==> config.mk <==
export PLATFORM = asap7
export DESIGN_NAME = csr_fifo_param
export DESIGN_NICKNAME = d
export VERILOG_FILES = /design/src/rtl/csr_fifo_param.sv
export SDC_FILE = /design/constraint.sdc
export NUM_CORES = 1
export LEC_CHECK = 0
export ABC_AREA = 1
export BUFFER_PORTS_ARGS = -buffer_cell BUFx2_ASAP7_75t_R
export CORE_MARGIN = 1.2
export CORE_UTILIZATION = 54
export CORNER = BC
export CTS_BUF_LIST = BUFx4_ASAP7_75t_R BUFx8_ASAP7_75t_R BUFx16f_ASAP7_75t_R
export DETAILED_ROUTE_END_ITERATION = 7
export PLACE_DENSITY = 0.78
export SKIP_CTS_REPAIR_TIMING = 1
export SLEW_MARGIN = 20
export SYNTH_ARGS = -nofsm -noshare
export SYNTH_HDL_FRONTEND = slang
export SYNTH_SLANG_ARGS = --single-unit
==> constraint.sdc <==
# times in ps, capacitances in fF
create_clock -name clk_i -period 310 [get_ports clk_i]
set_input_delay 0 -clock clk_i [delete_from_list [all_inputs] [get_ports clk_i]]
set_output_delay 0 -clock clk_i [all_outputs]
set_load 5 [all_outputs]
==> src/rtl/csr_fifo_param.sv <==
// -----------------------------------------------------------------------------
// csr_fifo_param
// Parametrised FIFO that the CPU fills through CSR writes and a serial consumer
// (e.g. UART TX) drains with a next/have_next handshake. First-word
// fall-through: the head entry is visible on `data` whenever have_next=1.
//
// Ports
//   clk_i         clock
//   reset_i       synchronous active-high reset
//   csr_enable    CSR access valid this cycle
//   csr_addr      CSR address
//   csr_op        CSR operation (001 RW, 010 RS, 011 RC, 101 RWI, 110 RSI, 111 RCI)
//   rs1_zimm      immediate operand for the xxI operations
//   rs1_data      register operand
//   csr_data_out  read data of the addressed CSR (combinational)
//   next          consumer pop strobe, one pop per high cycle
//   data          head entry, valid while have_next=1 (0 when empty)
//   have_next     FIFO non-empty
//   almost_full   level >= AFULL_LVL
//   level         current occupancy, 0..DEPTH
//
// Status CSR layout: [0] empty, [1] full, [2] almost_full, [3] overflow,
// [4] underflow, [8+:LVL_W] level. Writing 1 to bit 3/4 clears the matching
// sticky flag; writing 1 to bit 31 (register ops only) flushes the FIFO.
// -----------------------------------------------------------------------------
module csr_fifo_param #(
  parameter int          DATA_W    = 8,
  parameter int          DEPTH     = 16,
  parameter int          AFULL_LVL = 12,
  parameter logic [11:0] DATA_ADDR = 12'h051,
  parameter logic [11:0] STAT_ADDR = 12'h052,
  localparam int         LVL_W     = $clog2(DEPTH) + 1
) (
  input  logic              clk_i,
  input  logic              reset_i,
  input  logic              csr_enable,
  input  logic [11:0]       csr_addr,
  input  logic [2:0]        csr_op,
  input  logic [4:0]        rs1_zimm,
  input  logic [31:0]       rs1_data,
  output logic [31:0]       csr_data_out,
  input  logic              next,
  output logic [DATA_W-1:0] data,
  output logic              have_next,
  output logic              almost_full,
  output logic [LVL_W-1:0]  level
);

  localparam int AW = LVL_W - 1;

  localparam logic [2:0] OP_RW  = 3'b001;
  localparam logic [2:0] OP_RS  = 3'b010;
  localparam logic [2:0] OP_RWI = 3'b101;
  localparam logic [2:0] OP_RSI = 3'b110;

  logic [DATA_W-1:0] mem_r [DEPTH];
  logic [LVL_W-1:0]  wr_ptr_r;
  logic [LVL_W-1:0]  rd_ptr_r;
  logic              overflow_r;
  logic              underflow_r;

  logic [31:0]       operand_s;
  logic              data_hit_s;
  logic              stat_hit_s;
  logic              push_req_s;
  logic              stat_wr_s;
  logic              flush_s;
  logic              empty_s;
  logic              full_s;
  logic [LVL_W-1:0]  level_s;
  logic              pop_s;
  logic              push_s;
  logic              ovf_set_s;
  logic              udf_set_s;
  logic [31:0]       stat_word_s;
  logic              unused_operand_s;

  // Decode the CSR access and derive FIFO control strobes.
  always_comb begin
    operand_s  = csr_op[2] ? {27'd0, rs1_zimm} : rs1_data;
    data_hit_s = csr_enable && (csr_addr == DATA_ADDR);
    stat_hit_s = csr_enable && (csr_addr == STAT_ADDR);
    case (csr_op)
      OP_RW, OP_RWI: push_req_s = data_hit_s;
      default:       push_req_s = 1'b0;
    endcase
    case (csr_op)
      OP_RW, OP_RS, OP_RWI, OP_RSI: stat_wr_s = stat_hit_s;
      default:                      stat_wr_s = 1'b0;
    endcase
    // Immediate operands are only 5 bits wide, so they can never reach bit 31.
    flush_s   = stat_wr_s && !csr_op[2] && operand_s[31];
    empty_s   = (wr_ptr_r == rd_ptr_r);
    full_s    = (wr_ptr_r[LVL_W-1] != rd_ptr_r[LVL_W-1]) &&
                (wr_ptr_r[AW-1:0] == rd_ptr_r[AW-1:0]);
    level_s   = wr_ptr_r - rd_ptr_r;
    pop_s     = next && !empty_s;
    // At full a simultaneous pop frees the slot the push needs.
    push_s    = push_req_s && (!full_s || pop_s);
    ovf_set_s = push_req_s && full_s && !pop_s;
    udf_set_s = next && empty_s;
  end

  // Only the CSR-visible operand bits are consumed; fold the rest away.
  assign unused_operand_s = ^operand_s;

  // Build the status word and select the CSR read data.
  always_comb begin
    stat_word_s              = 32'd0;
    stat_word_s[0]           = empty_s;
    stat_word_s[1]           = full_s;
    stat_word_s[2]           = almost_full;
    stat_word_s[3]           = overflow_r;
    stat_word_s[4]           = underflow_r;
    stat_word_s[8 +: LVL_W]  = level_s;
    if (stat_hit_s) begin
      csr_data_out = stat_word_s;
    end else begin
      csr_data_out = 32'd0;
    end
  end

  // Storage array; deliberately not reset, only the pointers are.
  always_ff @(posedge clk_i) begin
    if (push_s && !flush_s) begin
      mem_r[wr_ptr_r[AW-1:0]] <= operand_s[DATA_W-1:0];
    end
  end

  // Read/write pointers with natural wrap; flush overrides any push/pop.
  always_ff @(posedge clk_i) begin
    if (reset_i || flush_s) begin
      wr_ptr_r <= {LVL_W{1'b0}};
      rd_ptr_r <= {LVL_W{1'b0}};
    end else begin
      if (push_s) begin
        wr_ptr_r <= wr_ptr_r + LVL_W'(1);
      end
      if (pop_s) begin
        rd_ptr_r <= rd_ptr_r + LVL_W'(1);
      end
    end
  end

  // Sticky error flags: a new event beats a same-cycle W1C clear.
  always_ff @(posedge clk_i) begin
    if (reset_i) begin
      overflow_r  <= 1'b0;
      underflow_r <= 1'b0;
    end else begin
      if (ovf_set_s) begin
        overflow_r <= 1'b1;
      end else if (stat_wr_s && operand_s[3]) begin
        overflow_r <= 1'b0;
      end
      if (udf_set_s) begin
        underflow_r <= 1'b1;
      end else if (stat_wr_s && operand_s[4]) begin
        underflow_r <= 1'b0;
      end
    end
  end

  // Consumer-facing outputs, all derived from registered state.
  always_comb begin
    have_next   = !empty_s;
    level       = level_s;
    almost_full = (level_s >= LVL_W'(AFULL_LVL));
    if (empty_s) begin
      data = {DATA_W{1'b0}};
    end else begin
      data = mem_r[rd_ptr_r[AW-1:0]];
    end
  end

endmodule

==> asap7_excerpts/config.mk <==
# Excerpt of asap7/config.mk
# A value set with ?= is a default, which the design's own settings replace.
export DONT_USE_CELLS          = *x1p*_ASAP7* *xp*_ASAP7*
export DONT_USE_CELLS          += SDF* ICG*
export PLACE_DENSITY ?= 0.60
export MIN_ROUTING_LAYER       ?= M2
export MIN_CLK_ROUTING_LAYER   ?= M4
export MAX_ROUTING_LAYER       ?= M7
==> asap7_excerpts/tech.lef <==
# Excerpt of asap7/lef/asap7_tech_1x_201209.lef
LAYER M2
  TYPE ROUTING ;
  DIRECTION HORIZONTAL ;
  WIDTH 0.018 ;
  PITCH 0.045 0.036 ;
END M2
LAYER M3
  TYPE ROUTING ;
  DIRECTION VERTICAL ;
  PITCH 0.036 ;
  WIDTH 0.018 ;
END M3
LAYER M4
  TYPE ROUTING ;
  DIRECTION HORIZONTAL ;
  PITCH 0.048 ;
  WIDTH 0.024 ;
END M4
LAYER M5
  TYPE ROUTING ;
  DIRECTION VERTICAL ;
  PITCH 0.048 ;
  WIDTH 0.024 ;
END M5
LAYER M6
  TYPE ROUTING ;
  DIRECTION HORIZONTAL ;
  PITCH 0.064 ;
  WIDTH 0.032 ;
END M6
LAYER M7
  TYPE ROUTING ;
  DIRECTION VERTICAL ;
  PITCH 0.064 ;
  WIDTH 0.032 ;
  TYPE ROUTING ;
  DIRECTION VERTICAL ;
END M7
# Excerpt of asap7/lef/asap7sc7p5t_28_R_1x_220121a.lef
SITE asap7sc7p5t
  CLASS CORE ;
  SIZE 0.054 BY 0.270 ;
END asap7sc7p5t
==> asap7_excerpts/setRC.tcl <==
# Excerpt of asap7/setRC.tcl
# kohm/um and fF/um, for estimates until the routed wires are extracted.
set_layer_rc -layer M2 -resistance 4.62311E-02 -capacitance 1.84542E-01
set_layer_rc -layer M3 -resistance 3.63251E-02 -capacitance 1.53955E-01
set_layer_rc -layer M4 -resistance 2.03083E-02 -capacitance 1.89434E-01
set_layer_rc -layer M5 -resistance 1.93005E-02 -capacitance 1.71593E-01
set_layer_rc -layer M6 -resistance 1.18619E-02 -capacitance 1.76146E-01
set_layer_rc -layer M7 -resistance 1.25311E-02 -capacitance 1.47030E-01
set_wire_rc -signal -resistance 3.23151E-02 -capacitance 1.73323E-01
set_wire_rc -clock -resistance 5.13971E-02 -capacitance 1.44549E-01
==> asap7_excerpts/cells.lib <==
/* Parts of the Liberty data used for synthesis and timing (excerpt, values as in the source). It
   holds, for a selection of cell families, the type with the most total area after synthesis of the
   first run. Some cells of the worst setup path after layout of the first run are included. Some of
   that path's arcs have their delay table, with only the index points near the path's slews and
   loads. Where several tables fit an arc's edges, the slowest sets its delay; tables that set no
   delay on this path are left out. Units and nominal conditions, the same in each file, are given
   once. Everything else is left out. */
/* asap7/lib/NLDM/asap7sc7p5t_AO_RVT_FF_nldm_211120.lib.gz */
library (asap7sc7p5t_AO_RVT_FF_nldm_211120) {
  delay_model : table_lookup;
  capacitive_load_unit (1,ff);
  leakage_power_unit : "1pW";
  time_unit : "1ps";
  voltage_unit : "1V";
  input_threshold_pct_fall : 50;
  input_threshold_pct_rise : 50;
  nom_temperature : 0;
  nom_voltage : 0.77;
  output_threshold_pct_fall : 50;
  output_threshold_pct_rise : 50;
  slew_lower_threshold_pct_fall : 10;
  slew_lower_threshold_pct_rise : 10;
  slew_upper_threshold_pct_fall : 90;
  slew_upper_threshold_pct_rise : 90;
  operating_conditions (PVT_0P77V_0C) {
    process : 1;
    temperature : 0;
    voltage : 0.77;
  }
  lu_table_template (delay_template_7x7_x1) {
    variable_1 : input_net_transition;
    variable_2 : total_output_net_capacitance;
  }
  cell (AO21x1_ASAP7_75t_R) {
    area : 0.08748;
    leakage_power () {
      value : 82.0151;
    }
    pin (Y) {
      direction : output;
      function : "(A1 * A2) + (B)";
      timing () {
        related_pin : "A1";
        timing_sense : positive_unate;
        timing_type : combinational;
        cell_fall (delay_template_7x7_x1) {
          index_1 ("10, 20");
          index_2 ("0.72, 1.44, 2.88, 5.76");
          values ( \
            "15.7496, 17.9323, 21.7202, 28.649", \
            "18.6259, 20.8265, 24.6215, 31.5558" \
          );
        }
      }
      timing () {
        related_pin : "A2";
        timing_sense : positive_unate;
        timing_type : combinational;
        cell_fall (delay_template_7x7_x1) {
          index_1 ("5, 10, 20, 40, 80, 160");
          index_2 ("0.72, 1.44, 2.88, 5.76");
          values ( \
            "13.5205, 15.6911, 19.4653, 26.3651", \
            "14.8948, 17.0571, 20.8193, 27.7271", \
            "17.4909, 19.6835, 23.4778, 30.3877", \
            "21.1703, 23.4258, 27.2584, 34.3194", \
            "26.5069, 28.8672, 32.8303, 39.9146", \
            "34.1768, 36.7735, 40.9373, 48.097" \
          );
        }
      }
      timing () {
        related_pin : "B";
        timing_sense : positive_unate;
        timing_type : combinational;
        when : "(!A1 * A2)";
        cell_fall (delay_template_7x7_x1) {
          index_1 ("5, 10");
          index_2 ("0.72, 1.44");
          values ( \
            "14.9859, 17.1689", \
            "16.1007, 18.2854" \
          );
        }
      }
    }
    pin (A1) {
      direction : input;
      capacitance : 0.620008;
    }
    pin (A2) {
      direction : input;
      capacitance : 0.634173;
    }
    pin (B) {
      direction : input;
      capacitance : 0.634463;
    }
  }
  cell (AOI21x1_ASAP7_75t_R) {
    area : 0.11664;
    pin (Y) {
      direction : output;
      function : "(!A1 * !B) + (!A2 * !B)";
      timing () {
        related_pin : "A2";
        timing_sense : negative_unate;
        timing_type : combinational;
        cell_rise (delay_template_7x7_x1) {
          index_1 ("10, 20");
          index_2 ("0.72, 1.44, 2.88");
          values ( \
            "8.77546, 10.6628, 14.3608", \
            "10.5845, 12.7651, 16.7629" \
          );
        }
      }
    }
    pin (A1) {
      direction : input;
      capacitance : 1.23979;
    }
    pin (A2) {
      direction : input;
      capacitance : 1.08977;
    }
    pin (B) {
      direction : input;
      capacitance : 1.24162;
    }
  }
}
/* asap7/lib/NLDM/asap7sc7p5t_INVBUF_RVT_FF_nldm_220122.lib.gz */
library (asap7sc7p5t_INVBUF_RVT_FF_nldm_211120) {
  lu_table_template (delay_template_7x7_x1) {
    variable_1 : input_net_transition;
    variable_2 : total_output_net_capacitance;
  }
  cell (BUFx2_ASAP7_75t_R) {
    area : 0.0729;
    pin (Y) {
      direction : output;
      function : "A";
      timing () {
        related_pin : "A";
        timing_sense : positive_unate;
        timing_type : combinational;
        cell_rise (delay_template_7x7_x1) {
          index_1 ("5, 10, 20");
          index_2 ("1.44, 2.88, 5.76, 11.52");
          values ( \
            "12.833, 15.1458, 19.2469, 27.0069", \
            "14.375, 16.6819, 20.7855, 28.5441", \
            "17.1077, 19.4002, 23.4934, 31.2509" \
          );
        }
      }
    }
    pin (A) {
      direction : input;
      capacitance : 0.577042;
    }
  }
  cell (BUFx4_ASAP7_75t_R) {
    area : 0.10206;
    pin (Y) {
      direction : output;
      function : "A";
      timing () {
        related_pin : "A";
        timing_sense : positive_unate;
        timing_type : combinational;
        cell_fall (delay_template_7x7_x1) {
          index_1 ("20, 40");
          index_2 ("46.08, 92.16");
          values ( \
            "51.9492, 78.9506", \
            "58.1987, 85.1778" \
          );
        }
      }
    }
    pin (A) {
      direction : input;
      capacitance : 0.581966;
    }
  }
  cell (INVx1_ASAP7_75t_R) {
    area : 0.04374;
    leakage_power () {
      value : 32.6162;
    }
    pin (Y) {
      direction : output;
      function : "!A";
    }
    pin (A) {
      direction : input;
      capacitance : 0.683716;
    }
  }
}
/* asap7/lib/NLDM/asap7sc7p5t_OA_RVT_FF_nldm_211120.lib.gz */
library (asap7sc7p5t_OA_RVT_FF_nldm_211120) {
  cell (OAI21x1_ASAP7_75t_R) {
    area : 0.11664;
    leakage_power () {
      value : 91.5746;
    }
    pin (Y) {
      direction : output;
      function : "(!A1 * !A2) + (!B)";
    }
    pin (A1) {
      direction : input;
      capacitance : 1.23921;
    }
    pin (A2) {
      direction : input;
      capacitance : 1.07892;
    }
    pin (B) {
      direction : input;
      capacitance : 1.37889;
    }
  }
}
/* asap7/lib/NLDM/asap7sc7p5t_SIMPLE_RVT_FF_nldm_211120.lib.gz */
library (asap7sc7p5t_SIMPLE_RVT_FF_nldm_250407) {
  cell (NAND2x1_ASAP7_75t_R) {
    area : 0.08748;
    cell_leakage_power : 73.0228;
    leakage_power () {
      value : 73.0228;
    }
    pin (Y) {
      direction : output;
      function : "(!A) + (!B)";
    }
    pin (A) {
      direction : input;
      capacitance : 1.07898;
    }
    pin (B) {
      direction : input;
      capacitance : 1.08055;
    }
  }
}
/* asap7/lib/NLDM/asap7sc7p5t_SEQ_RVT_FF_nldm_220123.lib */
library (asap7sc7p5t_SEQ_RVT_FF_nldm_220123) {
  lu_table_template (delay_template_7x7) {
    variable_1 : input_net_transition;
    variable_2 : total_output_net_capacitance;
  }
  cell (DFFHQNx1_ASAP7_75t_R) {
    area : 0.2916;
    leakage_power () {
      value : 150.698;
    }
    pin (QN) {
      direction : output;
      function : "IQN";
      timing () {
        related_pin : "CLK";
        timing_sense : non_unate;
        timing_type : rising_edge;
        cell_fall (delay_template_7x7) {
          index_1 ("10, 20");
          index_2 ("0.72, 1.44, 2.88, 5.76");
          values ( \
            "33.746, 37.3171, 43.095, 51.954", \
            "36.461, 40.0331, 45.8049, 54.6668" \
          );
        }
      }
    }
    pin (CLK) {
      direction : input;
      capacitance : 0.52201;
    }
    pin (D) {
      direction : input;
      capacitance : 0.62135;
    }
    ff (IQN,IQNN) {
      clocked_on : "CLK";
      next_state : "!D";
    }
  }
}
# --- Yosys cells after proc, flatten, opt, wreduce, memory -nomap -nowiden ---
# Memories as Yosys holds them, arrays and structs flattened. A register that Yosys moved wholly into a read port is not among the register bits.
# Cells that the tools add are included.
# Widths: inputs -> output; s select.
op_classes:
  add_sub_neg: 3
  multipliers: 0
  n_div: 0
  n_lt_le_gt_ge: 1
  eq_ne: 9
  n_shift: 0
  muxes: 13
  bitwise: 0
  reduce_logical: 24
ops:
  columns: ["operator", "n"]
  rows:
  - ["$mux 32", 1]
  - ["$eq 12x7->1 const B", 2]
  - ["$logic_and 1x1->1", 13]
  - ["$mux 13", 1]
  - ["$add 5x1->5 const B", 2]
  - ["$mux 1", 8]
  - ["$mux 4", 2]
  - ["$mux 8", 1]
  - ["$eq 3x3->1 const B", 2]
  - ["$eq 5x5->1", 1]
  - ["$ge 5x4->1 const B", 1]
  - ["$logic_not 1->1", 5]
  - ["$sub 5x5->5", 1]
  - ["$eq 4x4->1", 1]
  - ["$reduce_bool 2->1", 2]
  - ["$reduce_or 4->1", 1]
  - ["$eq 3x1->1 const B", 1]
  - ["$eq 3x2->1 const B", 1]
  - ["$logic_or 1x1->1", 2]
  - ["$reduce_or 2->1", 1]
  - ["$ne 1x1->1", 1]
totals:
  register_bits: 12
  latch_bits: 0
  ram_bits: 128
  romBits: 0
  in_bits: 56
  output_inout_bits: 47
  elab_cells: 55
  n_memories: 1
memory_table:
  columns: ["memory", "depth", "word_bits", "rd", "rd_clocked_by_memory_dff", "wr", "line", "text"]
  rows:
  - ["mem_r", 16, 8, 1, 1, 1, "56", "logic [DATA_W-1:0] mem_r [DEPTH];"]

# --- Logic depth before layout (Yosys ltp) ---
# Gate-level depths: netlist of the first run.
logic_depth:
  depth_word: 9
  ltp_mapped: 11
  mapped_depth_nobuf: 11

# --- Worst setup path after synthesis of the first run ---
# Ideal clock, no wire load.
synth_path:
  kind: "register to register"
  startpoint: "register rd_ptr_r[0]"
  endpoint: "memory mem_r[0][5]"
  setup_ps: 11.9
  arrival_ps: 247.7
  required_ps: 298.1
  path_slack_ps: 50.4
  path_stages_with_launch: 10
  n_path_buf: 1
  period_less_slack_ps: 259.6
  path_cell_list: "DFFHQNx1 > XOR2x2 > NOR2x1 > NAND2x1 > NOR2x1 > AOI21x1 > NAND3x1 > BUFx6f > NAND2x1 > OAI21x1"
synth_between:
  elab_chain_len: 8
  word_cells_on_any_way: 11
  cone_classes: "eq/ne (2); mux (2); reduce/logical (7)"
synth_rtl:
  columns: ["element", "line", "text"]
  rows:
  - ["start: declaration", "58", "logic [LVL_W-1:0] rd_ptr_r;"]
  - ["start signal: assignment", "134", "rd_ptr_r <= {LVL_W{1'b0}};"]
  - ["start signal: assignment", "140", "rd_ptr_r <= rd_ptr_r + LVL_W'(1);"]
  - ["$eq 5x5->1 / $eq 4x4->1 (equally long branches)", "93, 95", null]
  - ["$logic_not 1->1 / $logic_and 1x1->1 (equally long branches)", "97, 94", null]
  - ["$logic_and 1x1->1 / $logic_not 1->1 (equally long branches)", "97, 99", null]
  - ["$logic_or 1x1->1 *", "99", "push_s = push_req_s && (!full_s || pop_s);"]
  - ["$logic_and 1x1->1 *", "99", null]
  - ["$logic_and 1x1->1 *", "125", "if (push_s && !flush_s) begin"]
  - ["$mux 1 *", "125", null]
  - ["$mux 1 (not written as such) *", "126", "mem_r[wr_ptr_r[AW-1:0]] <= operand_s[DATA_W-1:0];"]
  - ["end: declaration", "56", null]
# Mark *: on every way between the ends. The rest lies on a longest branch, timed or not.

# --- Cells and area after synthesis of the first run, for the excerpt's cell types ---
synth_cells_by_type:
  columns: ["lib_cell", "n", "total_area_um2"]
  rows:
  - ["DFFHQNx1", 144, 41.990]
  - ["AO21x1", 212, 18.546]
  - ["OAI21x1", 132, 15.396]
  - ["NAND2x1", 84, 7.348]
  - ["INVx1", 139, 6.080]
  - ["BUFx2", 70, 5.103]
  - ["AOI21x1", 32, 3.732]
  - ["types not in the excerpt (19)", 184, 22.176]
  - ["total", 997, 120.372]

# --- Slew, load and delay along the final worst setup path of the first run ---
# With extracted wires. A load is pins plus wire; the timer also models wire resistance, so a delay can differ from the table's value at that load.
layout_launch:
  kind: "register to output"
  launch_clock_arrival_ps: 77.8
layout_path_arcs:
  columns: ["lib_cell", "arc", "edge_in_out", "input_wire_delay_ps", "input_transition_ps", "load_fF", "cell_delay_ps", "out_arrival_ps"]
  rows:
  - ["DFFHQNx1", "CLK to QN", "rise to fall", 0.0, 11.5, 1.94, 39.7, 117.5]
  - ["BUFx4", "A to Y", "fall to fall", 0.0, 20.3, 54.14, 36.3, 153.8]
  - ["AO21x1", "A2 to Y", "fall to fall", 36.9, 134.1, 0.73, 31.7, 222.5]
  - ["AO21x1", "B to Y", "fall to fall", 0.1, 9.9, 0.74, 16.1, 238.7]
  - ["AO21x1", "A2 to Y", "fall to fall", 0.1, 8.0, 1.91, 17.6, 256.3]
  - ["AO21x1", "A1 to Y", "fall to fall", 0.4, 13.7, 1.68, 19.5, 276.3]
  - ["AOI21x1", "A2 to Y", "fall to rise", 0.2, 12.7, 1.17, 10.5, 287.0]
  - ["BUFx2", "A to Y", "rise to rise", 0.2, 19.6, 5.13, 22.2, 309.4]
layout_path_end:
  arrival_ps: 309.8
  required_ps: 310.0
  path_slack_ps: 0.2

==> summary.log, run 1 <==
INFO  status         status=finished, final reports clean
INFO  global_routing grt_max_degree=65
INFO  global_routing vias_in_the_first_global_route=7594
INFO  synthesis      synth_cell_type_count=26
INFO  clock_network  clock-sinks=144
INFO  timing         final.setup_skew=5.186ps
INFO  die            die_height=17.33um
INFO  synthesis      yosys_warnings=1
INFO  worst_setup_path timing.setup.critical_path_class=reg2out
INFO  power          total_power=1.802mW
INFO  cells_and_area sequential_cell_area=42.01squm
INFO  worst_hold_path timing.hold.worst.class=in2reg
INFO  cells_and_area final_net_count=1175
INFO  synthesis      yosys.cell_count.top_type=AO21x1_ASAP7_75t_R
INFO  worst_setup_path worst_setup_path_start_kind=register
INFO  worst_setup_path cpMostUsedCell=AO21x1_ASAP7_75t_R
INFO  global_routing grt_first_pass_wirelength=3.785mm
INFO  worst_setup_path path_max_fanout=64
INFO  timing         final_hold_viol_count=0
INFO  die            die_area=300.3squm
INFO  clock_network  cts_root_buf=BUFx4_ASAP7_75t_R
INFO  die            initial_core_util=0.5560
INFO  synthesis      post_synth_main_area_contributors=DFFHQNx1_ASAP7_75t_R (35%), AO21x1_ASAP7_75t_R (15%), OAI21x1_ASAP7_75t_R (13%)
INFO  synthesis      ys_async_sr_fraction=0
INFO  drt            via_count=8807
INFO  clock_network  cts_buffer_count=17
INFO  worst_setup_path data_arrival_time_at_the_worst_slack_endpoint=310ps
INFO  die            area_of_the_core_region=216.5squm
INFO  job            drv.max_cap_violation_count=0
INFO  timing         worst-slew-pin-transition=144.8ps
INFO  timing         slew_viol_final=0
INFO  cells_and_area final_layout_size_suffix_gt1_frac=0.2239
INFO  global_routing grt_overflow=0
INFO  placement      dpl_cell_area=124.4squm
INFO  clock_network  clock_tree_from_tritoncts=built
INFO  synthesis      mappedNetlistArea=120.4squm
INFO  timing         achievable-frequency=3227MHz
INFO  clock_network  cts_max_path_buffers=2
INFO  synthesis      synth_largest_area_cell=DFFHQNx1_ASAP7_75t_R
INFO  placement      io_buffers=57
INFO  drt            drt_wl_total=2.602mm
INFO  timing         grt_setup_unrepaired=true
INFO  synthesis      syn_avg_cell_area=0.1207squm
INFO  power          powerDensity=13030mW/mm^2
INFO  timing         max_slew_margin=0.5474
INFO  worst_setup_path worst-endpoint-required=310ps
INFO  drt            drt_first_iter_violations=154
INFO  global_routing track_usage=0.09770
INFO  clock_network  cts.clk_slew.worst_paths=12ps
INFO  clock_network  cts_max_level=4
INFO  drt            drt.antenna.violating_nets=0
INFO  synthesis      synth_seq_cells=144
INFO  synthesis      seq_area_frac_synth=0.3488
INFO  cells_and_area nFillCells=1065
INFO  die            row_count=54
INFO  timing         post-route-min-period=309.8ps
INFO  synthesis      cells_after_synth=997
INFO  timing         fin_crit_sh=0.9995
INFO  drt            dr.pass1.iters=4
INFO  worst_setup_path delay_contributed_by_the_slowest_stage_of_the_critical_path=40ps
INFO  cells_and_area antennaDiodeCount=0
INFO  synthesis      synth_commonest_cells=AO21x1_ASAP7_75t_R (212), DFFHQNx1_ASAP7_75t_R (144), INVx1_ASAP7_75t_R (139)
INFO  cells_and_area total_non_filler_cell_area_in_the_finished_layout=138.3squm
INFO  timing         finalSetupViolCount=0
INFO  synthesis      post-synth-top-area-fraction=0.3488
INFO  power          max-vdd-ir-drop=0.006550V
INFO  placement      detailed_place_hpwl=1.680mm
INFO  worst_setup_path sort_of_element_at_the_end_of_the_critical_path=output pin
INFO  drt            drc=0
INFO  power          leakagePower=92.40nW
INFO  die            die_x=17.33um
INFO  cells_and_area multiInputGateArea=65.29squm
INFO  drt            vias_per_cell=7.114
INFO  placement      weighted_congestion_at_the_end_of_routability_driven_global_placement=0.5515
INFO  worst_setup_path critical_path.slowest_cell=DFFHQNx1_ASAP7_75t_R
INFO  drt            routed_wire_length_per_instance=2.102um
INFO  clock_network  clock_latency_on_the_worst_skew_pair=78ps
INFO  worst_setup_path critical_path_cell_list=BUFx4, AO21x1, AO21x1, AO21x1, AO21x1, AOI21x1, BUFx2
INFO  cells_and_area area.growth.synth_to_final=14.91%
INFO  synthesis      synthFlopType=DFFHQNx1_ASAP7_75t_R
INFO  die            number_of_i_o_pins=103
-- cell families after synthesis --
kind of cell | synth area share
flip-flops | 0.3488
buffers and inverters | 0.1084
XOR/XNOR | 0.01599
AO/OA/AOI/OAI | 0.3189
other | 0.0003634
AND/OR/NAND/NOR | 0.2030
adder cells (fa/ha/maj) | 0.004482
-- power by group --
group,total (mW),switching [mW],internal [mW]
combinational,0.0847,0.0552,0.0295
clock,1.02,0.360,0.656
sequential,0.702,0.000137,0.702
total,1.80,0.415,1.39
-- path summary, 6_finish.rpt --
kind | from | to | slack [ps] | depth (start not counted)
min | rs1_data[5] | mem_r[3][5] | 2 | 6
max | register | data[4] | 0.2 | 7
max reg2reg | wr_ptr_r[0] | mem_r[1][2] | 0.6 | 9
min reg2reg | mem_r[4][6] | mem_r[4][6] | 43 | 3
-- final cells by class --
cell class                 instances  share of cell area
sequential                       144              0.3037
tap                              108             0.02277
multi-input combinational        623              0.4720
inverter                         142             0.04554
tie                               22            0.006957
clock buffer                      22             0.04838
clock inverter                    10            0.007168
timing repair buffer             167             0.09350
-- flip-flops by register name (all words and copies together) (netlist names), named ones only --
signal	flops
mem_r	128
rd_ptr_r	5
wr_ptr_r	5
overflow_r	1
underflow_r	1
-- placed cells by master, fill, tap and decap left out, types with 3 or more instances in the layout --
cell	instances
INVx5_ASAP7_75t_R	3
AO21x1_ASAP7_75t_R	212
INVx3_ASAP7_75t_R	3
XOR2x2_ASAP7_75t_R	11
BUFx3_ASAP7_75t_R	25
NOR2x1_ASAP7_75t_R	51
OAI21x1_ASAP7_75t_R	132
BUFx16f_ASAP7_75t_R	20
OA21x2_ASAP7_75t_R	7
NAND2x2_ASAP7_75t_R	4
NAND2x1_ASAP7_75t_R	84
BUFx6f_ASAP7_75t_R	5
INVx2_ASAP7_75t_R	6
DFFHQNx1_ASAP7_75t_R	143
NOR3x1_ASAP7_75t_R	22
AOI21x1_ASAP7_75t_R	32
BUFx2_ASAP7_75t_R	136
NAND3x1_ASAP7_75t_R	37
INVx6_ASAP7_75t_R	4
AND3x1_ASAP7_75t_R	3
TIELOx1_ASAP7_75t_R	22
AND2x2_ASAP7_75t_R	20
INVx1_ASAP7_75t_R	136
-- through the flow --
| step | util | worst slack, ps | instances | hold WS [ps] | setup TNS [ps] |
|---|---|---|---|---|---|
| after detailed placement | 0.5744 | 7.609 | 1122 | 10.11 | 0 |
| after global routing | 0.6389 | -9.646 | 1238 | 1.406 | -103.5 |
| after CTS | 0.6099 | -13.10 | 1154 | -74.01 | -13.10 |
| final | 0.6389 | 0.1542 | 1238 | 2.184 | 0 |
| after floorplan | - | 50.44 | 1018 | -5.266 | 0 |
| after global placement | 0.5744 | 14.09 | 1122 | 10.16 | 0 |
-- routing by layer --
| metal | up-vias | routed length [um] | track usage |
|---|---|---|---|
| M7 | - | 0 | 0 |
| M6 | 0 | 0 | 0 |
| M5 | 0 | 50 | 0.02143 |
| M4 | 51 | 307 | 0.02922 |
| M3 | 568 | 1279 | 0.1926 |
| M2 | 4754 | 965 | 0.2330 |
| M1 | 3434 | - | - |
-- critical path, delay by kind of cell, from the launching register on --
family                 cells  cell delay [ps]
AOI/OAI and AO/OA          5               95
DFF                        1               40
buffers and inverters      2               59
No activity file was read; power rests on OpenSTA's default activity.
==> run 2, diff against run 1 <==
HOLD_SLACK_MARGIN = 6.0   (was unset)
TNS_END_PERCENT = 100   (was unset)
==> run 2 against run 1 <==
Clock skew up 0.11 ps. Die area unchanged. Critical path depth up 2. Routed wire length up 1.6%. Critical endpoint is now csr_data_out[2]. Largest cell class unchanged.
==> summary.log, run 2 (same netlist as run 1, synthesis figures left out) <==
INFO  clock_network  cts.clk_slew.worst_paths=12ps [about the same]
INFO  worst_setup_path crit_path_capture=csr_data_out[2] [was data[4]]
INFO  power          p_seq_frac=0.388 [was 0.389]
INFO  global_routing vias_in_the_first_global_route=7594 [unchanged]
INFO  timing         final_hold_viol_count=0 [unchanged]
INFO  power          power.combinational.fraction=0.049 [was 0.047]
INFO  cells_and_area antennaDiodeCount=0 [unchanged]
INFO  power          power.switching=417.4uW [was 415.1 uW]
INFO  timing         final.setup_skew=5.298ps [was 5.186 ps]
INFO  timing         fin_crit_sh=0.9963 [was 0.9995]
INFO  drt            dr.pass1.iters=4 [unchanged]
INFO  die            die_area=300.3squm [unchanged]
INFO  worst_setup_path timing.setup.critical_path_class=reg2out [unchanged]
INFO  drt            drt_first_iter_violations=140 [was 154]
INFO  clock_network  clock_latency_on_the_worst_skew_pair=78ps [about the same]
INFO  worst_setup_path worstSetupStartpoint=wr_ptr_r[0]
INFO  clock_network  cts_max_level=4 [unchanged]
INFO  clock_network  clock-sinks=144 [unchanged]
INFO  drt            drt_wl_total=2.643mm [was 2.602 mm]
INFO  worst_hold_path timing.hold.worst.class=in2reg [unchanged]
INFO  clock_network  cts_root_buf=BUFx4_ASAP7_75t_R [unchanged]
INFO  worst_setup_path timing.reg2reg.setup_slack=1ps [was 0.6 ps]
INFO  cells_and_area most-common-layout-cells=AO21x1_ASAP7_75t_R (212), BUFx2_ASAP7_75t_R (149), DFFHQNx1_ASAP7_75t_R (143) [was AO21x1_ASAP7_75t_R (212), DFFHQNx1_ASAP7_75t_R (143), INVx1_ASAP7_75t_R (136), BUFx2_ASAP7_75t_R (136), OAI21x1_ASAP7_75t_R (132)]
INFO  timing         grt_setup_unrepaired=true [unchanged]
INFO  placement      detailed_place_hpwl=1.680mm [unchanged]
INFO  drt            routed_wire_length_per_instance=2.113um [was 2.102 um]
INFO  drt            via_count=8889 [was 8807]
INFO  global_routing grt_first_pass_wirelength=3.785mm [unchanged]
INFO  power          leakagePower=93.15nW [was 92.40 nW]
INFO  worst_setup_path worst-endpoint-required=310ps [about the same]
INFO  die            die_x=17.33um [unchanged]
INFO  cells_and_area nFillCells=1069 [was 1065]
INFO  worst_setup_path worst_setup_path_start_kind=register [unchanged]
INFO  worst_setup_path path_max_fanout=6 [was 64]
INFO  global_routing grt_overflow=0 [unchanged]
INFO  global_routing track_usage=0.09770 [unchanged]
INFO  timing         timing.final.ws_setup=1.148ps [was 0.1542 ps]
INFO  placement      weighted_congestion_at_the_end_of_routability_driven_global_placement=0.5515 [unchanged]
INFO  drt            drc=0 [unchanged]
INFO  power          netSwitchingFraction=0.2310 [was 0.2303]
INFO  worst_setup_path data_arrival_time_at_the_worst_slack_endpoint=309ps [was 310 ps]
INFO  clock_network  cts_buffer_count=17 [unchanged]
INFO  cells_and_area final_layout_size_suffix_gt1_frac=0.2327 [was 0.2239]
INFO  global_routing grt_max_degree=65 [unchanged]
INFO  timing         max_slew_margin=0.5753 [was 0.5474]
INFO  placement      post_placement_cell_count=1122 [unchanged]
INFO  die            initial_core_util=0.5560 [unchanged]
INFO  power          powerDensity=12970mW/mm^2 [was 13030 mW/mm^2]
INFO  die            area_of_the_core_region=216.5squm [unchanged]
INFO  drt            vias_per_cell=7.106 [was 7.114]
INFO  status         status=finished, final reports clean [unchanged]
INFO  cells_and_area post_layout_nonfiller_instances=1251 [was 1238]
INFO  worst_setup_path critical_path.reg2reg.startpoint=wr_ptr_r[0] [unchanged]
INFO  power          clock_power_share=0.563 [was 0.564]
INFO  timing         worst-slew-pin-transition=135.9ps [was 144.8 ps]
INFO  drt            drt.antenna.violating_nets=0 [unchanged]
INFO  placement      io_buffers=57 [unchanged]
INFO  power          total_power=1.807mW [was 1.802 mW]
INFO  worst_setup_path reg2reg_depth=9 [unchanged]
INFO  timing         post-route-min-period=308.9ps [was 309.8 ps]
INFO  die            number_of_i_o_pins=103 [unchanged]
INFO  cells_and_area layout.cells.most_common=AO21x1_ASAP7_75t_R [unchanged]
INFO  clock_network  clock_tree_from_tritoncts=built [unchanged]
INFO  worst_setup_path crit-reg2reg-capture=mem_r[1][2] [unchanged]
INFO  power          power.internal=1.389mW [was 1.387 mW]
INFO  die            row_count=54 [unchanged]
INFO  power          max-vdd-ir-drop=0.006553V [was 0.006550 V]
INFO  placement      detailedPlace.worstSlack=7.609ps [unchanged]
INFO  cells_and_area final_core_utilization=0.6432 [was 0.6389]
INFO  timing         slew_viol_final=0 [unchanged]
INFO  worst_setup_path sort_of_element_at_the_end_of_the_critical_path=output pin [unchanged]
INFO  clock_network  cts_max_path_buffers=2 [unchanged]
INFO  timing         achievable-frequency=3238MHz [was 3227 MHz]
INFO  timing         finalSetupTns=0ps [unchanged]
INFO  timing         finalSetupViolCount=0 [unchanged]
INFO  job            drv.max_cap_violation_count=0 [unchanged]
INFO  die            die_height=17.33um [unchanged]
INFO  cells_and_area area.growth.synth_to_final=15.70% [was 14.91%]
INFO  cells_and_area final_net_count=1188 [was 1175]
INFO  cells_and_area max_ffs_per_register=128 [unchanged]
## run 2: cell type report
cell class                      instances  area [sq um]  area share
Multi-Input combinational cell        623         65.29      0.4688
Sequential cell                       144         42.01      0.3016
Tie cell                               22        0.9623    0.006910
Inverter                              142         6.299     0.04523
Clock inverter                         10        0.9914    0.007119
Tap cell                              108         3.149     0.02261
Timing Repair Buffer                  180         13.88     0.09967
Clock buffer                           22         6.692     0.04805
## run 2: through the flow
step / hold slack [ps] / area, sq um
after floorplan: -5.266 / 121.3
after global placement: 10.16 / 124.4
after detailed placement: 10.11 / 124.4
after CTS: -74.01 / 132.1
after global routing: 8.000 / 139.3
final: 7.083 / 139.3
## run 2: routing by layer
metal / vias to the layer above / global-route usage / wire length, um
M5: 0 / 0.02143 / 58
M7: - / 0 / 0
M1: 3460 / - / -
M3: 585 / 0.1926 / 1301
M6: 0 / 0 / 0
M4: 58 / 0.02922 / 320
M2: 4786 / 0.2330 / 963
## run 2: worst max-delay path, cell delays in order, from the launching register on
cell and delay, ps:
DFFHQNx2_ASAP7_75t_R 52, INVx2_ASAP7_75t_R 14, NOR2x1_ASAP7_75t_R 13, FAx1_ASAP7_75t_R 32
FAx1_ASAP7_75t_R 40, INVx1_ASAP7_75t_R 13, AND2x2_ASAP7_75t_R 17, OR2x2_ASAP7_75t_R 15
AND2x2_ASAP7_75t_R 14, BUFx2_ASAP7_75t_R 19
## run 2: worst min-delay path by stage
stage                      end   startpoint  cells past startpoint  slack [ps]
floorplan           overflow_r      reset_i                      1          -5
global placement    overflow_r      reset_i                      2          10
detailed placement  overflow_r      reset_i                      2          10
CTS                 overflow_r      reset_i                      2         -74
global route        overflow_r  csr_addr[0]                     10           8
finish              overflow_r  csr_addr[0]                     10           7
## run 2: power by group through the flow
| stage | Combinational [mW] | Sequential (mW) | Clock [mW] |
|---|---|---|---|
| 6_report | 0.0879 | 0.702 | 1.02 |
| 5_1_grt | 0.0911 | 0.701 | 1.04 |
| 4_1_cts | 0.0613 | 0.702 | 1.02 |
| 3_5_place_dp | 0.0613 | 0.724 | 0 |
| 3_3_place_gp | 0.0610 | 0.724 | 0 |
| 2_1_floorplan | 0.0540 | 0.724 | 0 |
==> run 3, diff against run 2 <==
CTS_BUF_LIST = BUFx4_ASAP7_75t_R BUFx8_ASAP7_75t_R   (was BUFx4_ASAP7_75t_R BUFx8_ASAP7_75t_R BUFx16f_ASAP7_75t_R)
==> run 3 against run 2 <==
Non-clock buffer count down 40. Final area down 4.5%. Cell count down 3.2%. Critical path depth down 1. Core utilization down 2.9 points. Count of clock-buffer cells in the layout down 4. First-iteration DRC count up 0.71%.
==> summary.log, run 3 (same netlist as run 1, synthesis figures left out) <==
INFO  worst_setup_path critical_path_cell_list=XOR2x2, NOR2x1, NAND2x1, NOR2x1, AOI21x1, NAND3x1, NAND2x1, OAI21x1 [was INVx2, NOR2x1, FAx1, FAx1, INVx1, AND2x2, OR2x2, AND2x2, BUFx2]
INFO  clock_network  clock-sinks=144 [unchanged]
INFO  worst_setup_path timing.setup.critical_path_class=reg2reg [was reg2out]
INFO  status         status=finished, final reports clean [unchanged]
INFO  job            drv.max_cap_violation_count=0 [unchanged]
INFO  cells_and_area final_net_count=1148 [was 1188]
INFO  global_routing grt_overflow=0 [unchanged]
INFO  cells_and_area final_layout_size_suffix_gt1_frac=0.2022 [was 0.2327]
INFO  timing         final_hold_viol_count=0 [unchanged]
INFO  die            die_x=17.33um [unchanged]
INFO  drt            dr.max_layer_used=M5 [unchanged]
INFO  worst_setup_path path_max_fanout=16 [was 6]
INFO  worst_setup_path timing.reg2reg.setup_slack=4ps [was 1 ps]
INFO  drt            drc=0 [unchanged]
INFO  cells_and_area antennaDiodeCount=0 [unchanged]
INFO  worst_setup_path critical_path.slowest_cell=NAND3x1_ASAP7_75t_R [was DFFHQNx2_ASAP7_75t_R]
INFO  worst_setup_path worst-endpoint-required=365ps [was 310 ps]
INFO  worst_setup_path crit-reg2reg-capture=mem_r[7][1] [was mem_r[1][2]]
INFO  timing         grt_setup_unrepaired=true [unchanged]
INFO  placement      io_buffers=57 [unchanged]
INFO  placement      detailed_place_hpwl=1.680mm [unchanged]
INFO  worst_hold_path timing.hold.worst_endpoint=mem_r[7][2] [was overflow_r]
INFO  drt            dr_wl_m4=310um [was 320 um]
INFO  power          leakagePower=86.45nW [was 93.15 nW]
INFO  drt            drt.antenna.violating_nets=0 [unchanged]
INFO  drt            routedLengthm2=944um [was 963 um]
INFO  die            area_of_the_core_region=216.5squm [unchanged]
INFO  power          max-vdd-ir-drop=0.004014V [was 0.006553 V]
INFO  clock_network  clock_latency_on_the_worst_skew_pair=60ps [was 78 ps]
INFO  clock_network  cts_root_buf=BUFx4_ASAP7_75t_R [unchanged]
INFO  cells_and_area most-common-layout-cells=AO21x1_ASAP7_75t_R (212), DFFHQNx1_ASAP7_75t_R (143), INVx1_ASAP7_75t_R (139) [was AO21x1_ASAP7_75t_R (212), BUFx2_ASAP7_75t_R (149), DFFHQNx1_ASAP7_75t_R (143)]
INFO  global_routing grt_max_degree=65 [unchanged]
INFO  worst_hold_path worst_hold_startpoint=rs1_zimm[2] [was csr_addr[0]]
INFO  drt            via_count=8597 [was 8889]
INFO  cells_and_area max_ffs_per_register=128 [unchanged]
INFO  timing         worst-slew-pin-transition=148.5ps [was 135.9 ps]
INFO  cells_and_area area.growth.synth_to_final=10.45% [was 15.70%]
INFO  clock_network  cts.clk_slew.worst_paths=16ps [was 12 ps]
INFO  global_routing track_usage=0.09698 [was 0.09770]
INFO  die            number_of_i_o_pins=103 [unchanged]
INFO  drt            drt_wl_total=2.515mm [was 2.643 mm]
INFO  timing         fin_worst_hold_slack=8.161ps [was 7.083 ps]
INFO  timing         achievable-frequency=3273MHz [was 3238 MHz]
INFO  power          powerDensity=10360mW/mm^2 [was 12970 mW/mm^2]
INFO  die            initial_core_util=0.5560 [unchanged]
INFO  clock_network  clock_tree_from_tritoncts=built [unchanged]
INFO  worst_hold_path timing.hold.worst.class=in2reg [unchanged]
INFO  die            die_area=300.3squm [unchanged]
INFO  drt            routed_wire_length_per_instance=2.077um [was 2.113 um]
INFO  clock_network  cts_max_path_buffers=2 [unchanged]
INFO  timing         fin_crit_sh=0.9856 [was 0.9963]
INFO  timing         max_slew_margin=0.5361 [was 0.5753]
INFO  drt            wl_m3=1.219mm [was 1.301 mm]
INFO  timing         finalSetupViolCount=0 [unchanged]
INFO  worst_hold_path whs_path_depth=6 [was 10]
INFO  worst_setup_path worst_setup_path_start_kind=register [unchanged]
INFO  global_routing vias_in_the_first_global_route=7555 [was 7594]
INFO  worst_setup_path critical_path.reg2reg.startpoint=wr_ptr_r[3] [was wr_ptr_r[0]]
INFO  drt            drt_first_iter_violations=141 [was 140]
INFO  worst_setup_path data_arrival_time_at_the_worst_slack_endpoint=360ps [was 309 ps]
INFO  die            die_height=17.33um [unchanged]
INFO  worst_setup_path sort_of_element_at_the_end_of_the_critical_path=register [was output pin]
INFO  cells_and_area layout.cells.most_common=AO21x1_ASAP7_75t_R [unchanged]
INFO  placement      weighted_congestion_at_the_end_of_routability_driven_global_placement=0.5515 [unchanged]
INFO  worst_setup_path reg2reg_depth=8 [was 9]
INFO  drt            vias_per_cell=7.099 [was 7.106]
INFO  drt            dr.pass1.iters=4 [unchanged]
INFO  cells_and_area final_core_utilization=0.6141 [was 0.6432]
INFO  clock_network  cts_max_level=4 [unchanged]
INFO  timing         slew_viol_final=0 [unchanged]
INFO  clock_network  cts_buffer_count=17 [unchanged]
INFO  worst_setup_path delay_contributed_by_the_slowest_stage_of_the_critical_path=63ps [was 52 ps]
INFO  die            row_count=54 [unchanged]
INFO  timing         finalSetupTns=0ps [unchanged]
INFO  timing         final.setup_skew=5.273ps [was 5.298 ps]
INFO  global_routing grt_first_pass_wirelength=3.759mm [was 3.785 mm]
INFO  timing         post-route-min-period=305.5ps [was 308.9 ps]
[run 3: where the power goes]
part	internal [mW]	leakage, nW	switching [mW]
sequential	0.699	22.5	0.000125
combinational	0.0254	60.3	0.0531
clock	0.288	3.71	0.311
[run 3: worst max path at each step]
stage,startpoint,to,slack (ps),cells past startpoint
3_5_place_dp,wr_ptr_r[3],mem_r[7][0],8,8
2_1_floorplan,rd_ptr_r[0],mem_r[0][5],50,9
3_3_place_gp,wr_ptr_r[3],mem_r[7][7],14,8
4_1_cts,wr_ptr_r[0],csr_data_out[2],5,9
6_report,wr_ptr_r[3],mem_r[7][1],4,8
5_1_grt,wr_ptr_r[3],mem_r[0][3],-4,8
[run 3: metal layers]
layer | up-vias | global-route usage
M2 | 4630 | 0.2309
M5 | 0 | 0.01781
M1 | 3380 | -
M6 | 0 | 0
M4 | 51 | 0.03284
M3 | 536 | 0.1911
M7 | - | 0
[run 3: final cells by class]
cell class,instances,area (sq um)
clock buffers,18,3.076
clock inverters,14,1.341
fillers,1126,83.56
inverters,142,6.255
multi-input cells,623,65.29
flip-flops and latches,144,42.01
well taps,108,3.149
tie cells,22,0.9623
repair buffers,140,10.88
[run 3: stage by stage]
step / area, sq um / std cells / setup WS (ps) / power [mW]
3_5_place_dp: 124.4 / 1122 / 7.609 / 0.7849
6_report: 133.0 / 1211 / 4.462 / 1.377
2_1_floorplan: 121.3 / 1018 / 50.44 / 0.7777
5_1_grt: 133.0 / 1211 / -3.830 / 1.397
4_1_cts: 128.8 / 1154 / 5.168 / 1.359
3_3_place_gp: 124.4 / 1122 / 14.09 / 0.7846
[run 3: critical path: cells and delay by family, from the launching register on]
kind             cells  cell delay [ps]
AND/OR/NAND/NOR      5              141
flip-flops           1               57
XOR/XNOR             1               35
AO/OA/AOI/OAI        2               56
